$ cat src/rtl/halfword_packer.sv
// Packs a stream of 16-bit halfwords into 32-bit words. Both sides use valid/ready.
// A halfword flagged last flushes a partial word that is zero-padded on the unfilled side.
module halfword_packer #(
    parameter bit HI_FIRST = 1'b1,
    parameter int CNT_W    = 8
) (
    input  logic             clock,
    input  logic             reset,
    input  logic             in_valid,
    output logic             in_ready,
    input  logic [15:0]      in_data,
    input  logic             in_last,
    output logic             out_valid,
    input  logic             out_ready,
    output logic [31:0]      out_data,
    output logic             out_bit0,
    output logic [15:0]      out_hi,
    output logic             out_partial,
    output logic             out_last,
    output logic [CNT_W-1:0] word_cnt
);

    localparam logic [1:0] S_EMPTY = 2'd0;
    localparam logic [1:0] S_HALF  = 2'd1;
    localparam logic [1:0] S_FULL  = 2'd2;

    logic [1:0]  state;
    logic [15:0] half;
    logic        in_xfer;
    logic        out_xfer;
    logic        open_slot;
    logic [31:0] padded;
    logic [31:0] joined;

    assign out_valid = (state == S_FULL);
    assign in_ready  = !reset && (state != S_FULL || out_ready);
    assign in_xfer   = in_valid && in_ready;
    assign out_xfer  = out_valid && out_ready;
    // A word leaving this cycle frees the slot, so the incoming half is handled as from empty.
    assign open_slot = (state == S_EMPTY) || out_xfer;

    assign padded = HI_FIRST ? {in_data, 16'h0} : {16'h0, in_data};
    assign joined = HI_FIRST ? {half, in_data}  : {in_data, half};

    assign out_bit0 = out_data[0];
    assign out_hi   = out_data[31:16];

    always_ff @(posedge clock) begin
        if (reset) begin
            state       <= S_EMPTY;
            half        <= 16'h0;
            out_data    <= 32'h0;
            out_partial <= 1'b0;
            out_last    <= 1'b0;
            word_cnt    <= '0;
        end else begin
            if (out_xfer)
                word_cnt <= word_cnt + CNT_W'(1);

            if (state == S_HALF) begin
                if (in_xfer) begin
                    out_data    <= joined;
                    out_partial <= 1'b0;
                    out_last    <= in_last;
                    state       <= S_FULL;
                end
            end else if (open_slot) begin
                if (in_xfer && in_last) begin
                    out_data    <= padded;
                    out_partial <= 1'b1;
                    out_last    <= 1'b1;
                    state       <= S_FULL;
                end else if (in_xfer) begin
                    half  <= in_data;
                    state <= S_HALF;
                end else begin
                    state <= S_EMPTY;
                end
            end
        end
    end

endmodule

$ cat config.mk
export PLATFORM = asap7
export DESIGN_NAME = halfword_packer
export DESIGN_NICKNAME = d
export VERILOG_FILES = /design/src/rtl/halfword_packer.sv
export SDC_FILE = /design/constraint.sdc
export NUM_CORES = 1
export LEC_CHECK = 0
export ABC_CLOCK_PERIOD_IN_PS = 235
export BUFFER_PORTS_ARGS = -buffer_cell BUFx4_ASAP7_75t_R
export CAP_MARGIN = 30
export CORE_MARGIN = 1
export CORE_UTILIZATION = 32
export CORNER = TC
export DETAILED_ROUTE_END_ITERATION = 16
export GPL_TIMING_DRIVEN = 0
export PLACE_DENSITY = 0.66
export SYNTH_ARGS = -nofsm -noshare
export SYNTH_HDL_FRONTEND = slang
export SYNTH_SLANG_ARGS = --single-unit
$ cat constraint.sdc
# times in ps, capacitances in fF
create_clock -name clock -period 235 [get_ports clock]
set_clock_uncertainty 5 [all_clocks]
set_input_delay 47 -clock clock [delete_from_list [all_inputs] [get_ports clock]]
set_output_delay 47 -clock clock [all_outputs]
set_load 2 [all_outputs]
* Word level (Yosys, flattened, before mapping)
Cells that the tools add are included.
** Storage, ports and cells
- Bits in registers :: 60
- Input bits :: 21
- Output and inout bits :: 61
- Logic and storage cells :: 41
** Cells by class
- $add $sub $neg :: 1
- Reductions and logical operators :: 13
- Bitwise gates (word level) :: 2
- Mux-type cells :: 15
- Eq/ne operators :: 4
** Operators by type and width (count)
- $mux 32 :: 4
- $add 8x1->8 const B :: 1
- $mux 2 :: 4
- $mux 1 :: 7
- $logic_and 1x1->1 :: 4
- $ne 2x2->1 const B :: 2
- $reduce_and 4->1 :: 1
- $reduce_bool 2->1 :: 2
- $reduce_and 3->1 :: 1
- $eq 2x1->1 const B :: 1
- $eq 2x2->1 const B :: 1
- $logic_not 2->1 :: 1
- $logic_or 1x1->1 :: 2
- $not 1->1 :: 2
- $reduce_and 2->1 :: 1
- $logic_not 1->1 :: 1

* Depth between registers and ports, before layout
Gate-level depths: netlist (run 1).
- Depth after elaboration :: 8
- Depth in mapped cells :: 7
- Mapped depth without buffers :: 4

* Worst setup path before layout (run 1)
Ideal clock, no wire load.
- Path kind :: register to register
- Start :: register state[1]
- End :: register half[10]
- Period minus slack after synthesis :: 248.9 ps
- Cell stages (with the launch flop) :: 7
- Slack :: -13.9 ps
- Arrival :: 223.8 ps
- Data required time :: 209.9 ps
- Buffers on the path :: 2
- Setup time :: 20.1 ps
- Path through :: DFFHQNx1 NOR2x1 OR5x1 BUFx3 BUFx3 NAND2x1 OA211x2
** On the way
- Word-level cells in the longest chain between the ends :: 7
- Elaborated cells on any way between the ends :: 13
- Classes of those cells :: 3 x eq/ne; 2 x bitwise; 8 x reduce/logical
** RTL lines
- start, declared :: RTL line 27 : logic [1:0] state;
- start signal, assigned :: RTL line 50 : state <= S_EMPTY;
- start signal, assigned :: RTL line 65 : state <= S_FULL;
- start signal, assigned :: RTL line 72 : state <= S_FULL;
- $ne 2x2->1 :: RTL line 36 : assign in_ready = !reset && (state != S_FULL || out_ready);
- $logic_or 1x1->1 :: RTL line 36
- $logic_and 1x1->1 :: RTL line 36
- $logic_and 1x1->1 :: RTL line 37 : assign in_xfer = in_valid && in_ready;
- $logic_and 1x1->1 :: RTL line 68 : if (in_xfer && in_last) begin
- $not 1->1 (no line)
- $reduce_and 4->1 (no line) (*)
- end signal, assigned :: RTL line 74 : half <= in_data;
- end, declared :: RTL line 28 : logic [15:0] half;
Every way passes the cells marked *; elsewhere a longest branch is shown, timed or not.
A chain may end at the register's enable or synchronous reset.

* Worst setup path in the final report (run 1)
- Start :: register state[1]
- End :: register word_cnt[7]
** On the way
- Word-level cells in the longest chain between the ends :: 2
** RTL lines
- $eq 2x2->1 :: RTL line 35 : assign out_valid = (state == S_FULL);
- $logic_and 1x1->1 :: RTL line 38 : assign out_xfer = out_valid && out_ready;
- end signal, assigned :: RTL line 58 : word_cnt <= word_cnt + CNT_W'(1);
- end, declared :: RTL line 20 : output logic [CNT_W-1:0] word_cnt
No other way between the ends.

==> impl_results.rst, run 1 <==
.. list-table::
   :header-rows: 1

   * - Metric
     - Value
   * - Antenna violation net count after detailed routing
     - 0
   * - Core Util, Final
     - 44.56%
   * - Syn_nets
     - 375
   * - RSZ-0062 raised after global routing
     - yes
   * - Library cells used by synthesis
     - 25
   * - Placement-stage cell area
     - 53.22 um2
   * - Number of top-level pins
     - 82
   * - Total of max-cap violations
     - 0
   * - Clock tree from TritonCTS
     - done
   * - Worst setup path category
     - flip-flop to flip-flop
   * - Max VDD drop
     - 4.375 mV
   * - Number of antenna diodes
     - 0
   * - Number of instances in the synthesized netlist
     - 354
   * - Relative contribution of sequential cells to total power
     - 45.5%
   * - M2 track demand over resource
     - 14.84%
   * - Final wirelength
     - 992 um
   * - Layout overhead on the synthesized area
     - 36.17%
   * - Upper clock frequency limit
     - 3916 MHz
   * - Detail Placement HPWL
     - 722.3 um
   * - Number of non-filler instances in the completed layout
     - 550
   * - Gr ovfl total
     - 0
   * - Worst Reg2Reg Path Length in Cells
     - 6
   * - Via count of the first global-routing pass
     - 3,164
   * - Area inside the core boundary
     - 129.8 um2
   * - Average size of a mapped cell
     - 0.1200 um2
   * - Iter 0 DRT Violations
     - 88
   * - CP Capture Type
     - flip-flop
   * - Port-buffer cells
     - 80
   * - Clock latency on the worst-skew pair
     - 62 ps
   * - Worst hold-check path type
     - primary input to flip-flop
   * - M3 Track Usage GR
     - 12.74%
   * - Slew margin rel.
     - 78.57%
   * - Number of gates on the worst path with buffers counted
     - 6
   * - Design Area, Final
     - 57.85 um2
   * - Routed via count
     - 3,366
   * - Crit path cell chain
     - BUFx3, BUFx6f, BUFx6f, OR5x1, OR4x1, AO21x1
   * - Number of levels in the clock H-tree
     - 3
   * - Power Dens Cells
     - 12,350 nW/um2
   * - Cell count of the worst hold path
     - 3
   * - Routed vias/inst
     - 6.120
   * - Number of failing hold endpoints at the final stage
     - 0
   * - Num CTS Buffers
     - 9
   * - Dominant delay contributor by cell family on the critical path
     - simple AND/OR/NAND/NOR gates
   * - Startpoint type of the worst setup path
     - flip-flop
   * - Cell Int Power
     - 0.5329 mW
   * - Fraction of final layout cells with drive strength greater than 1
     - 45.71%
   * - Largest fanout of any net on the critical path
     - 10
   * - Die W
     - 13.52 um
   * - Combinational power share
     - 18.8%
   * - Total standard cell area after synthesis
     - 42.49 um2
   * - Number of warning messages in the yosys log
     - 1
   * - Initial Util
     - 32.73%
   * - Final net count
     - 482
   * - Clk Tree Root Cell
     - BUFx4
   * - Setup TNS after final layout
     - -301.4 ps
   * - PnR worst setup slack
     - -20.39 ps
   * - Arrival time worst endpoint
     - 307 ps
   * - Cell seen most often among critical-path stages
     - BUFx6f
   * - Final weighted congestion in routability-driven placement
     - 0.5283
   * - Required time reported for the critical path endpoint
     - 287 ps
   * - Number of sinks driven by the clock tree
     - 60
   * - Worst-path cell with the longest stage delay
     - DFFHQNx2
   * - Post-route fraction of the period consumed by the critical path
     - 108.7%
   * - Clock-pin transition on the worst setup and hold timing paths
     - 20 ps
   * - Wire length of the first global-routing pass
     - 1537 um
   * - Net Sw Frac
     - 25.40%
   * - Full die area
     - 182.8 um2
   * - Number of pins with negative max-slew slack in the final report
     - 0
   * - M4 Track Usage GR
     - 3.135%
   * - Final-report setup violation count
     - 31
   * - Clock Tree Buf Depth
     - 2
   * - Number of buffer and inverter instances along the worst setup path
     - 3
   * - DRC
     - 0
   * - Post-synthesis register bit count
     - 60
   * - Part of the Yosys area used for sequential elements
     - 41.18%
   * - Violated checks
     - setup timing
   * - Number of rows in the core area
     - 42
   * - GR Util All Layers
     - 6.759%
   * - Most Crowded Layer GR
     - M2
   * - TritonRoute pass-1 iters
     - 3
   * - Leak pwr
     - 64.08 nW
   * - Switching power summed over all nets
     - 0.1814 mW
   * - Status
     - finished with violations
   * - Cell count after placement
     - 518
   * - Biggest cell delay along the critical path
     - 63 ps
   * - Largest net degree at the start of global routing
     - 11
   * - Final period demand of the worst path
     - 255.4 ps
   * - Wirelength per Cell
     - 1.804 um
   * - Actual slew at the worst max-slew pin
     - 68.59 ps
   * - Relative contribution of the clock network to total power
     - 35.7%
   * - Die Ht
     - 13.52 um
[power groups by stage]
stage                     combinational [mW]  sequential [mW]  clock (mW)
final                                  0.134            0.325       0.255
after global routing                   0.141            0.325       0.267
after CTS                              0.132            0.325       0.258
after detailed placement               0.124            0.337           0
after global placement                 0.123            0.337           0
after floorplan                       0.0799            0.337           0
[worst register-to-register path: stages (launching register included)]
cell,delay (ps)
DFFHQNx2,63
BUFx3,27
BUFx6f,20
BUFx6f,21
OR5x1,51
OR4x1,42
AO21x1,22
[through the flow]
step / setup slack, ps / total power [mW] / hold WS, ps
final: -20.39 / 0.7144 / 9.047
after global routing: -27.71 / 0.7334 / 7.985
after CTS: -20.63 / 0.7150 / 8.206
after detailed placement: -15.06 / 0.4615 / 56.39
after global placement: -14.15 / 0.4606 / 55.14
after floorplan: -2.957 / 0.4165 / 50.96
[sequential cells by signal (all words and copies together), names as in the netlist]
name,count
word_cnt,8
out_data,32
half,16
out_partial,1
state,2
out_last,1
[logic make-up after synthesis]
kind of cell / after synthesis / synth area share, %
AO/OA/AOI/OAI: 111 / 27.11
XOR/XNOR: 2 / 0.7550
buffers and inverters: 107 / 15.13
AND/OR/NAND/NOR: 74 / 15.82
flip-flops: 60 / 41.18
[cells in the mapped netlist (all sizes together)]
cell type,count,area share (%)
INV,64,6.7
DFFHQN,60,41
AO21,54,11
BUF,43,8.4
OA211,36,9.9
NAND2,34,7.1
AND3,19,3.9
AOI21,18,4.9
NOR2,5,1.0
AND2,4,0.82
AND5,3,0.82
OR2,2,0.41
OR3,2,0.41
OR4,2,0.48
OR5,2,0.55
XNOR2,2,0.75
AND4,1,0.24
AOI211,1,0.41
AOI221,1,0.48
OAI21,1,0.27
[layout make-up]
| cell class | count | area [um2] |
|---|---|---|
| sequential | 60 | 17.51 |
| timing repair buffer | 97 | 9.958 |
| inverter | 64 | 2.960 |
| multi-input combinational | 187 | 18.63 |
| clock buffer | 14 | 1.779 |
| tap | 84 | 2.449 |
| clock inverter | 2 | 0.1458 |
| fill | 683 | 71.97 |
| buffer | 42 | 4.418 |
[path summary, 6_finish.rpt]
kind | slack, ps | from | end
min reg2reg | 55 | out_partial | out_partial
max | -20 | state[1] | word_cnt[7]
min | 9 | reset | word_cnt[7]
max reg2reg | -20 | state[1] | word_cnt[7]
[routing by layer]
layer | routed length, um | up-vias
M1 | - | 1364
M3 | 457 | 207
M5 | 43 | 0
M2 | 390 | 1745
M6 | 0 | 0
M4 | 101 | 50
M7 | 0 | -
[cell usage in the layout, fill, tap and decap left out, drive strengths merged]
cell type  instances
OA211             36
NOR2               5
OR2                2
OR4                2
AND2               4
OR3                2
BUF              153
AOI221             1
INV               66
AOI211             1
DFFHQN            60
AND3              19
AND4               1
AOI21             18
AO21              54
AND5               3
XNOR2              2
OAI21              1
NAND2             34
OR5                2
[timing repair]
| action | in CTS | in global routing |
|---|---|---|
| pin swaps | 1 | 5 |
| endpoints found under the setup margin | 43 | 60 |
| hold buffers | 0 | 0 |
| cloned | 2 | 1 |
| setup buffers | 7 | 7 |
| resized for setup | 23 | 18 |
No activity file was read; power rests on OpenSTA's default activity.
==> run 2: changes to the inputs <==
--- a/config.mk
+++ b/config.mk
@@ -5,6 +5,7 @@
 export SDC_FILE = /design/constraint.sdc
 export NUM_CORES = 1
 export LEC_CHECK = 0
+export ABC_AREA = 1
 export ABC_CLOCK_PERIOD_IN_PS = 235
 export BUFFER_PORTS_ARGS = -buffer_cell BUFx4_ASAP7_75t_R
 export CAP_MARGIN = 30
==> run 2 against run 1 <==
Effect of this change: the flow still finishes with violations (setup timing); sequential share of layout area down 1.9 points; via count shrank 4.8%; maximum frequency fell by 3.6%; hold slack better by 4.8 ps; critical endpoint is now out_data[25]; clock-buffer cell count stayed put.
==> impl_results.rst, run 2 <==
.. list-table::
   :header-rows: 1

   * - Metric
     - Value
   * - Clock Tree Buf Depth
     - 2 (unchanged)
   * - Arrival time worst endpoint
     - 308 ps (about the same)
   * - Clock latency on the worst-skew pair
     - 60 ps (about the same)
   * - Num CTS Buffers
     - 9 (unchanged)
   * - Leak pwr
     - 66.95 nW (+4.5%)
   * - Required time reported for the critical path endpoint
     - 278 ps (-8 ps)
   * - Largest fanout of any net on the critical path
     - 7 (-3)
   * - Number of instances in the synthesized netlist
     - 352 (-0.56%)
   * - Commonest cells after routing, fill and taps aside
     - BUFx4, DFFHQNx1, INVx1
   * - Commonest non-fill, non-tap cell in the layout
     - BUFx4
   * - Post-synthesis register bit count
     - 60 (unchanged)
   * - Registers with the most flip-flops
     - out_data x32, half x16, word_cnt x8
   * - Die Ht
     - 13.69 um (+1.2%)
   * - Endpoint of the most critical register-to-register path
     - out_data[25]
   * - Iter 0 DRT Violations
     - 35 (-60%)
   * - Number of pins with negative max-slew slack in the final report
     - 0 (unchanged)
   * - Flip-flop count of the largest register after layout
     - 32 (unchanged)
   * - Die W
     - 13.69 um (+1.2%)
   * - Worst setup path category
     - flip-flop to flip-flop
   * - Cell count of the worst hold path
     - 2 (-1)
   * - Final period demand of the worst path
     - 264.9 ps (+9.519 ps)
   * - Actual slew at the worst max-slew pin
     - 66.46 ps (-2.123 ps)
   * - Number of failing hold endpoints at the final stage
     - 0 (unchanged)
   * - Wirelength per Cell
     - 1.677 um (-7.0%)
   * - Part of the Yosys area used for sequential elements
     - 40.04% (-1.1 points)
   * - Top-count cell post-synth
     - DFFHQNx1
   * - Routed via count
     - 3,206 (-4.8%)
   * - M2 Routed Length
     - 394 um (+1.0%)
   * - Wire length of the first global-routing pass
     - 1505 um (-2.1%)
   * - Post-route fraction of the period consumed by the critical path
     - 112.7% (+4.1 points)
   * - Syn_nets
     - 373 (-0.53%)
   * - Routed vias/inst
     - 5.684 (-7.1%)
   * - M4 Track Usage GR
     - 1.809% (-1.3 points)
   * - Final net count
     - 498 (+3.3%)
   * - Number of levels in the clock H-tree
     - 3 (unchanged)
   * - Share of synthesized flip-flops with an asynchronous set or reset
     - 0% (unchanged)
   * - Worst hold-check path type
     - primary input to flip-flop
   * - Share of the synthesized area in the top cell type
     - 40.04% (-1.1 points)
   * - HP Start
     - in_data[9]
   * - Upper clock frequency limit
     - 3775 MHz (-3.6%)
   * - Core Util, Final
     - 46.87% (+2.3 points)
   * - Number of top-level pins
     - 82 (unchanged)
   * - Gr ovfl total
     - 0 (unchanged)
   * - Slew margin rel.
     - 79.23% (+0.66 points)
   * - M3 Track Usage GR
     - 11.84% (-0.91 points)
   * - Number of rows in the core area
     - 42 (unchanged)
   * - Clock-pin transition on the worst setup and hold timing paths
     - 20 ps (about the same)
   * - Final weighted congestion in routability-driven placement
     - 0.5219 (-1.2%)
   * - Power Dens Cells
     - 12,460 nW/um2 (+0.87%)
   * - Top flip-flop cell by instance count after synthesis
     - DFFHQNx1
   * - Total of max-cap violations
     - 0 (unchanged)
   * - Detail Placement HPWL
     - 699.4 um (-3.2%)
   * - Status
     - finished with violations
   * - Antenna violation net count after detailed routing
     - 0 (unchanged)
   * - Final wirelength
     - 946 um (-4.6%)
   * - Startpoint type of the worst setup path
     - flip-flop
   * - Most Crowded Layer GR
     - M2
   * - Fraction of final layout cells with drive strength greater than 1
     - 47.50% (+1.8 points)
   * - Layout overhead on the synthesized area
     - 41.21%
   * - TritonRoute pass-1 iters
     - 3 (unchanged)
   * - Max VDD drop
     - 4.427 mV (+1.2%)
   * - Setup TNS after final layout
     - -1305 ps (-1003 ps)
   * - Area inside the core boundary
     - 131.7 um2 (+1.4%)
   * - Setup slack of the most critical reg-to-reg path
     - -30 ps (-10 ps)
   * - Library cells used by synthesis
     - 22 (-12%)
   * - Average size of a mapped cell
     - 0.1241 um2 (+3.4%)
   * - Largest net degree at the start of global routing
     - 11 (unchanged)
   * - Routed M3 length
     - 446 um (-2.4%)
   * - Endpoint, Worst Hold
     - half[9]
   * - Clock tree from TritonCTS
     - done
   * - Number of hold buffers added after cts
     - 0 (unchanged)
   * - DRC
     - 0 (unchanged)
   * - Via count of the first global-routing pass
     - 3,139 (-0.79%)
   * - Full die area
     - 187.3 um2 (+2.4%)
   * - Top cell types by occurrence after synthesis
     - DFFHQNx1, INVx1, AO21x1, AOI21x1, BUFx2
   * - Violated checks
     - setup timing
   * - Worst Reg2Reg Path Length in Cells
     - 9 (+3)
   * - M2 track demand over resource
     - 13.78% (-1.1 points)
   * - Total standard cell area after synthesis
     - 43.70 um2 (+2.8%)
   * - Largest area contributor in the netlist
     - DFFHQNx1
   * - Final-report setup violation count
     - 59 (+90%)
   * - Fin Hold WS
     - 13.82 ps (+4.768 ps)
   * - GR Util All Layers
     - 6.195% (-0.56 points)
   * - RSZ-0062 raised after global routing
     - yes
   * - Clk Tree Root Cell
     - BUFx4
   * - Dominant cells by area after synthesis
     - DFFHQNx1, AOI21x1, AO21x1
   * - CP Capture Type
     - flip-flop
   * - Largest register by flop count
     - out_data
   * - Reg-to-reg critical path startpoint
     - state[0]
   * - Number of warning messages in the yosys log
     - 1 (unchanged)
   * - Initial Util
     - 33.19% (+0.46 points)
   * - M4 wire length
     - 60 um (-41%)
   * - Number of antenna diodes
     - 0 (unchanged)
   * - Number of sinks driven by the clock tree
     - 60 (unchanged)
   * - Port-buffer cells
     - 80 (unchanged)
   * - PnR worst setup slack
     - -29.91 ps (-9.519 ps)
run 2: cell count changes after synthesis, sizes merged, moves of 15 or more:
cell | previous run | this run
AND2 | 4 | 19
AND3 | 19 | 4
AO21 | 54 | 36
AOI21 | 18 | 36
NOR2 | 5 | 40
OA21 | 0 | 18
OA211 | 36 | 0
OAI21 | 1 | 19
run 2: what timing repair did:
item / 4_1_cts / 5_1_grt
setup buffers: 18 / 14
setup endpoints to repair: 59 / 69
pin swaps: 15 / 15
gates cloned: 5 / 2
resized for setup: 32 / 32
run 2: power by group:
group / switching [mW] / leakage [nW] / internal [mW]
Sequential: 0.0107 / 13.3 / 0.324
Combinational: 0.0893 / 51.5 / 0.108
Clock: 0.103 / 2.20 / 0.134
run 2: cell families after synthesis:
| kind of cell | share of synthesized area (%) |
|---|---|
| AND/OR/NAND/NOR | 21.12 |
| buffers and inverters | 11.95 |
| AO/OA/AOI/OAI | 26.89 |
| flip-flops | 40.04 |
run 2: worst max path at each step:
stage,start,end,depth (start not counted)
finish,state[0],out_data[25],9
global route,state[1],out_data[18],9
CTS,state[0],out_data[26],9
detailed placement,state[1],out_data[22],8
global placement,state[1],out_data[26],8
floorplan,state[0],out_data[27],9
run 2: cell type report:
| cell class | count | area (um2) |
|---|---|---|
| Buffer | 33 | 3.281 |
| Inverter | 52 | 2.406 |
| Tap cell | 84 | 2.449 |
| Multi-Input combinational cell | 204 | 22.00 |
| Fill cell | 692 | 69.95 |
| Clock buffer | 14 | 1.720 |
| Timing Repair Buffer | 117 | 12.35 |
| Sequential cell | 60 | 17.50 |
run 2: layer usage:
metal  share of wire, %  up-vias
M1                    -     1337
M2                   42     1676
M3                   47      151
M4                  6.3       42
M5                  4.7        0
M6                    0        0
M7                    0        -
run 2: critical path, stage by stage (launching register included):
cell and delay (ps):
DFFHQNx1 64, INVx3 16, NOR2x2 12, AOI21x1 21, NAND2x2 16, OAI21x1 26, NAND2x2 29, BUFx6f 29
AND2x2 23, NOR2x2 10
run 2: through the flow:
step,instances,area (um2),setup WS [ps],power [mW]
after floorplan,352,43.99,-55.09,0.4571
after global placement,516,54.60,-75.90,0.5089
after detailed placement,516,54.60,-78.89,0.5100
after CTS,553,59.68,-31.84,0.7578
after global routing,564,61.70,-39.56,0.7892
final,564,61.70,-29.91,0.7685
==> run 3: changes to the inputs <==
--- a/config.mk
+++ b/config.mk
@@ -13,7 +13,6 @@
 export CORE_UTILIZATION = 32
 export CORNER = TC
 export DETAILED_ROUTE_END_ITERATION = 16
-export GPL_TIMING_DRIVEN = 0
 export PLACE_DENSITY = 0.66
 export SYNTH_ARGS = -nofsm -noshare
 export SYNTH_HDL_FRONTEND = slang
==> run 3 against run 2 <==
Effect of this change: critical path depth decreased by 1; via count decreased by 3.5%; global-route usage decreased by 0.34 points; first-iteration DRC count decreased by 14%; critical endpoint is now half[9]; the flow still finishes with violations (setup timing); setup slack improved by 6.7 ps; critical path type unchanged; sequential share of layout area increased by 1.9 points; non-clock buffer count decreased by 35; combinational power decreased by 16%.
==> impl_results.rst, run 3 (synthesis gave the netlist of run 2 again) <==
.. list-table::
   :header-rows: 1

   * - Metric
     - Value
   * - Upper clock frequency limit
     - 3873 MHz (+2.6%)
   * - Die Ht
     - 13.69 um (unchanged)
   * - Cell Int Power
     - 0.5457 mW (-3.4%)
   * - Status
     - finished with violations
   * - Layout overhead on the synthesized area
     - 32.40%
   * - Antenna violation net count after detailed routing
     - 0 (unchanged)
   * - Power Dens Cells
     - 12,950 nW/um2 (+3.9%)
   * - Registers with the most flip-flops
     - out_data x32, half x16, word_cnt x8
   * - Relative contribution of sequential cells to total power
     - 44.7% (+1.2 points)
   * - Net Sw Frac
     - 27.13% (+0.66 points)
   * - Post-route fraction of the period consumed by the critical path
     - 109.9% (-2.9 points)
   * - Num CTS Buffers
     - 9 (unchanged)
   * - Area inside the core boundary
     - 131.7 um2 (unchanged)
   * - GR Util All Layers
     - 5.856% (-0.34 points)
   * - Required time reported for the critical path endpoint
     - 279 ps (about the same)
   * - Arrival time worst endpoint
     - 302 ps (-6 ps)
   * - Number of gates on the worst path with buffers counted
     - 8 (-1)
   * - Initial Util
     - 33.19% (unchanged)
   * - Number of non-filler instances in the completed layout
     - 531 (-5.9%)
   * - Full die area
     - 187.3 um2 (unchanged)
   * - Violated checks
     - setup timing
   * - Detail Placement HPWL
     - 653.3 um (-6.6%)
   * - Start point of the critical path
     - state[1]
   * - Number of levels in the clock H-tree
     - 3 (unchanged)
   * - Slew margin rel.
     - 67.66% (-12 points)
   * - Die W
     - 13.69 um (unchanged)
   * - Routed via count
     - 3,093 (-3.5%)
   * - Top routing layer in use
     - M5
   * - Largest register by flop count
     - out_data
   * - M2 Routed Length
     - 391 um (-0.76%)
   * - Relative contribution of the clock network to total power
     - 33.1% (+2.3 points)
   * - CP Capture Type
     - flip-flop
   * - Clk Tree Root Cell
     - BUFx4
   * - Routed M3 length
     - 364 um (-18%)
   * - Number of sinks driven by the clock tree
     - 60 (unchanged)
   * - M4 wire length
     - 68 um (+13%)
   * - Core Util, Final
     - 43.94% (-2.9 points)
   * - Cell count after placement
     - 506 (-1.9%)
   * - Largest fanout of any net on the critical path
     - 6 (-1)
   * - Number of pins with negative max-slew slack in the final report
     - 0 (unchanged)
   * - Largest net degree at the start of global routing
     - 40 (+29)
   * - Flip-flop count of the largest register after layout
     - 32 (unchanged)
   * - Number of top-level pins
     - 82 (unchanged)
   * - Iter 0 DRT Violations
     - 30 (-14%)
   * - Biggest cell delay along the critical path
     - 69 ps (+5 ps)
   * - Combinational power share
     - 22.2% (-3.4 points)
   * - Clock tree from TritonCTS
     - done
   * - Clock latency on the worst-skew pair
     - 61 ps (about the same)
   * - Clock Tree Buf Depth
     - 2 (unchanged)
   * - DRC
     - 0 (unchanged)
   * - HP Start
     - in_data[1]
   * - Final weighted congestion in routability-driven placement
     - 0.5255 (+0.69%)
   * - Number of antenna diodes
     - 0 (unchanged)
   * - Worst Reg2Reg Path Length in Cells
     - 8 (-1)
   * - Commonest non-fill, non-tap cell in the layout
     - BUFx4
   * - Via count of the first global-routing pass
     - 2,953 (-5.9%)
   * - Fraction of final layout cells with drive strength greater than 1
     - 42.73% (-4.8 points)
   * - Fin Hold WS
     - 12.55 ps (-1.269 ps)
   * - Worst hold-check path type
     - primary input to flip-flop
   * - Max VDD drop
     - 4.217 mV (-4.8%)
   * - Total of max-cap violations
     - 0 (unchanged)
   * - Wirelength per Cell
     - 1.625 um (-3.1%)
   * - Reg-to-reg critical path startpoint
     - state[1]
   * - Number of failing hold endpoints at the final stage
     - 0 (unchanged)
   * - Worst-path cell with the longest stage delay
     - DFFHQNx1
   * - Port-buffer cells
     - 81 (+1.3%)
   * - PnR worst setup slack
     - -23.21 ps (+6.700 ps)
   * - Dominant delay contributor by cell family on the critical path
     - flip-flops
   * - Final-report setup violation count
     - 55 (-6.8%)
   * - Startpoint type of the worst setup path
     - flip-flop
   * - Clock-pin transition on the worst setup and hold timing paths
     - 22 ps (+2 ps)
   * - Leak pwr
     - 60.11 nW (-10%)
   * - Worst setup path category
     - flip-flop to flip-flop
   * - TritonRoute pass-1 iters
     - 2 (-1)
   * - Switching power summed over all nets
     - 0.2032 mW (-0.11%)
   * - Cell count of the worst hold path
     - 2 (unchanged)
   * - Final period demand of the worst path
     - 258.2 ps (-6.700 ps)
   * - Setup slack at placement
     - -30.33 ps (+48.56 ps)
   * - Wire length of the first global-routing pass
     - 1419 um (-5.7%)
   * - Actual slew at the worst max-slew pin
     - 103.5 ps (+37.04 ps)
   * - Final wirelength
     - 863 um (-8.8%)
   * - Number of buffer and inverter instances along the worst setup path
     - 3 (+1)
   * - Gr ovfl total
     - 0 (unchanged)
   * - Routed vias/inst
     - 5.825 (+2.5%)
   * - Commonest cells after routing, fill and taps aside
     - BUFx4, DFFHQNx1, INVx1
   * - RSZ-0062 raised after global routing
     - yes
   * - Crit path cell chain
     - INVx2, BUFx3, AO21x2, NOR2x1, NAND2x2, BUFx6f, AOI21x1, OA21x2
   * - Final net count
     - 463 (-7.0%)
   * - Number of rows in the core area
     - 42 (unchanged)
[run 3: worst register-to-register path: stages (launching register included)]
cell and delay, ps:
DFFHQNx1 69, INVx2 17, BUFx3 22, AO21x2 29, NOR2x1 19, NAND2x2 21, BUFx6f 27, AOI21x1 13
OA21x2 25
[run 3: metal layers]
metal / vias up / track usage (%)
M3: 158 / 9.579
M6: 0 / 0
M4: 47 / 2.392
M1: 1270 / -
M7: - / 0
M2: 1618 / 14.39
M5: 0 / 2.668
[run 3: worst paths after layout]
| check | endpoint | slack (ps) |
|---|---|---|
| setup / recovery | half[9] | -23 |
| hold / removal | half[1] | 13 |
| setup reg to reg | half[9] | -23 |
| hold reg to reg | out_last | 51 |
[run 3: power groups by stage]
stage | Sequential [mW] | Combinational (mW) | Clock (mW)
floorplan | 0.345 | 0.112 | 0
global placement | 0.346 | 0.157 | 0
detailed placement | 0.346 | 0.159 | 0
CTS | 0.335 | 0.165 | 0.250
global route | 0.335 | 0.175 | 0.261
finish | 0.335 | 0.166 | 0.248
[run 3: cell type report]
cell class	instances	area [um2]
clock buffer	14	1.720
clock inverter	2	0.1458
fill	658	73.80
inverter	52	2.347
multi-input combinational	204	21.59
sequential	60	17.50
tap	84	2.449
timing repair buffer	115	12.10
[run 3: through the flow]
step	total power [mW]	area, um2	setup TNS [ps]
floorplan	0.4571	43.99	-2035
global placement	0.5035	54.34	-1016
detailed placement	0.5051	54.34	-1183
CTS	0.7498	57.18	-966.7
global route	0.7713	57.85	-1604
finish	0.7490	57.85	-954.8
[run 3: timing repair]
action | CTS | global route
resized for setup | 16 | 9
hold buffers | 0 | 0
setup buffers | 3 | 3
endpoints found under the setup margin | 55 | 60
cloned | 3 | 1
pin swaps | 7 | 7
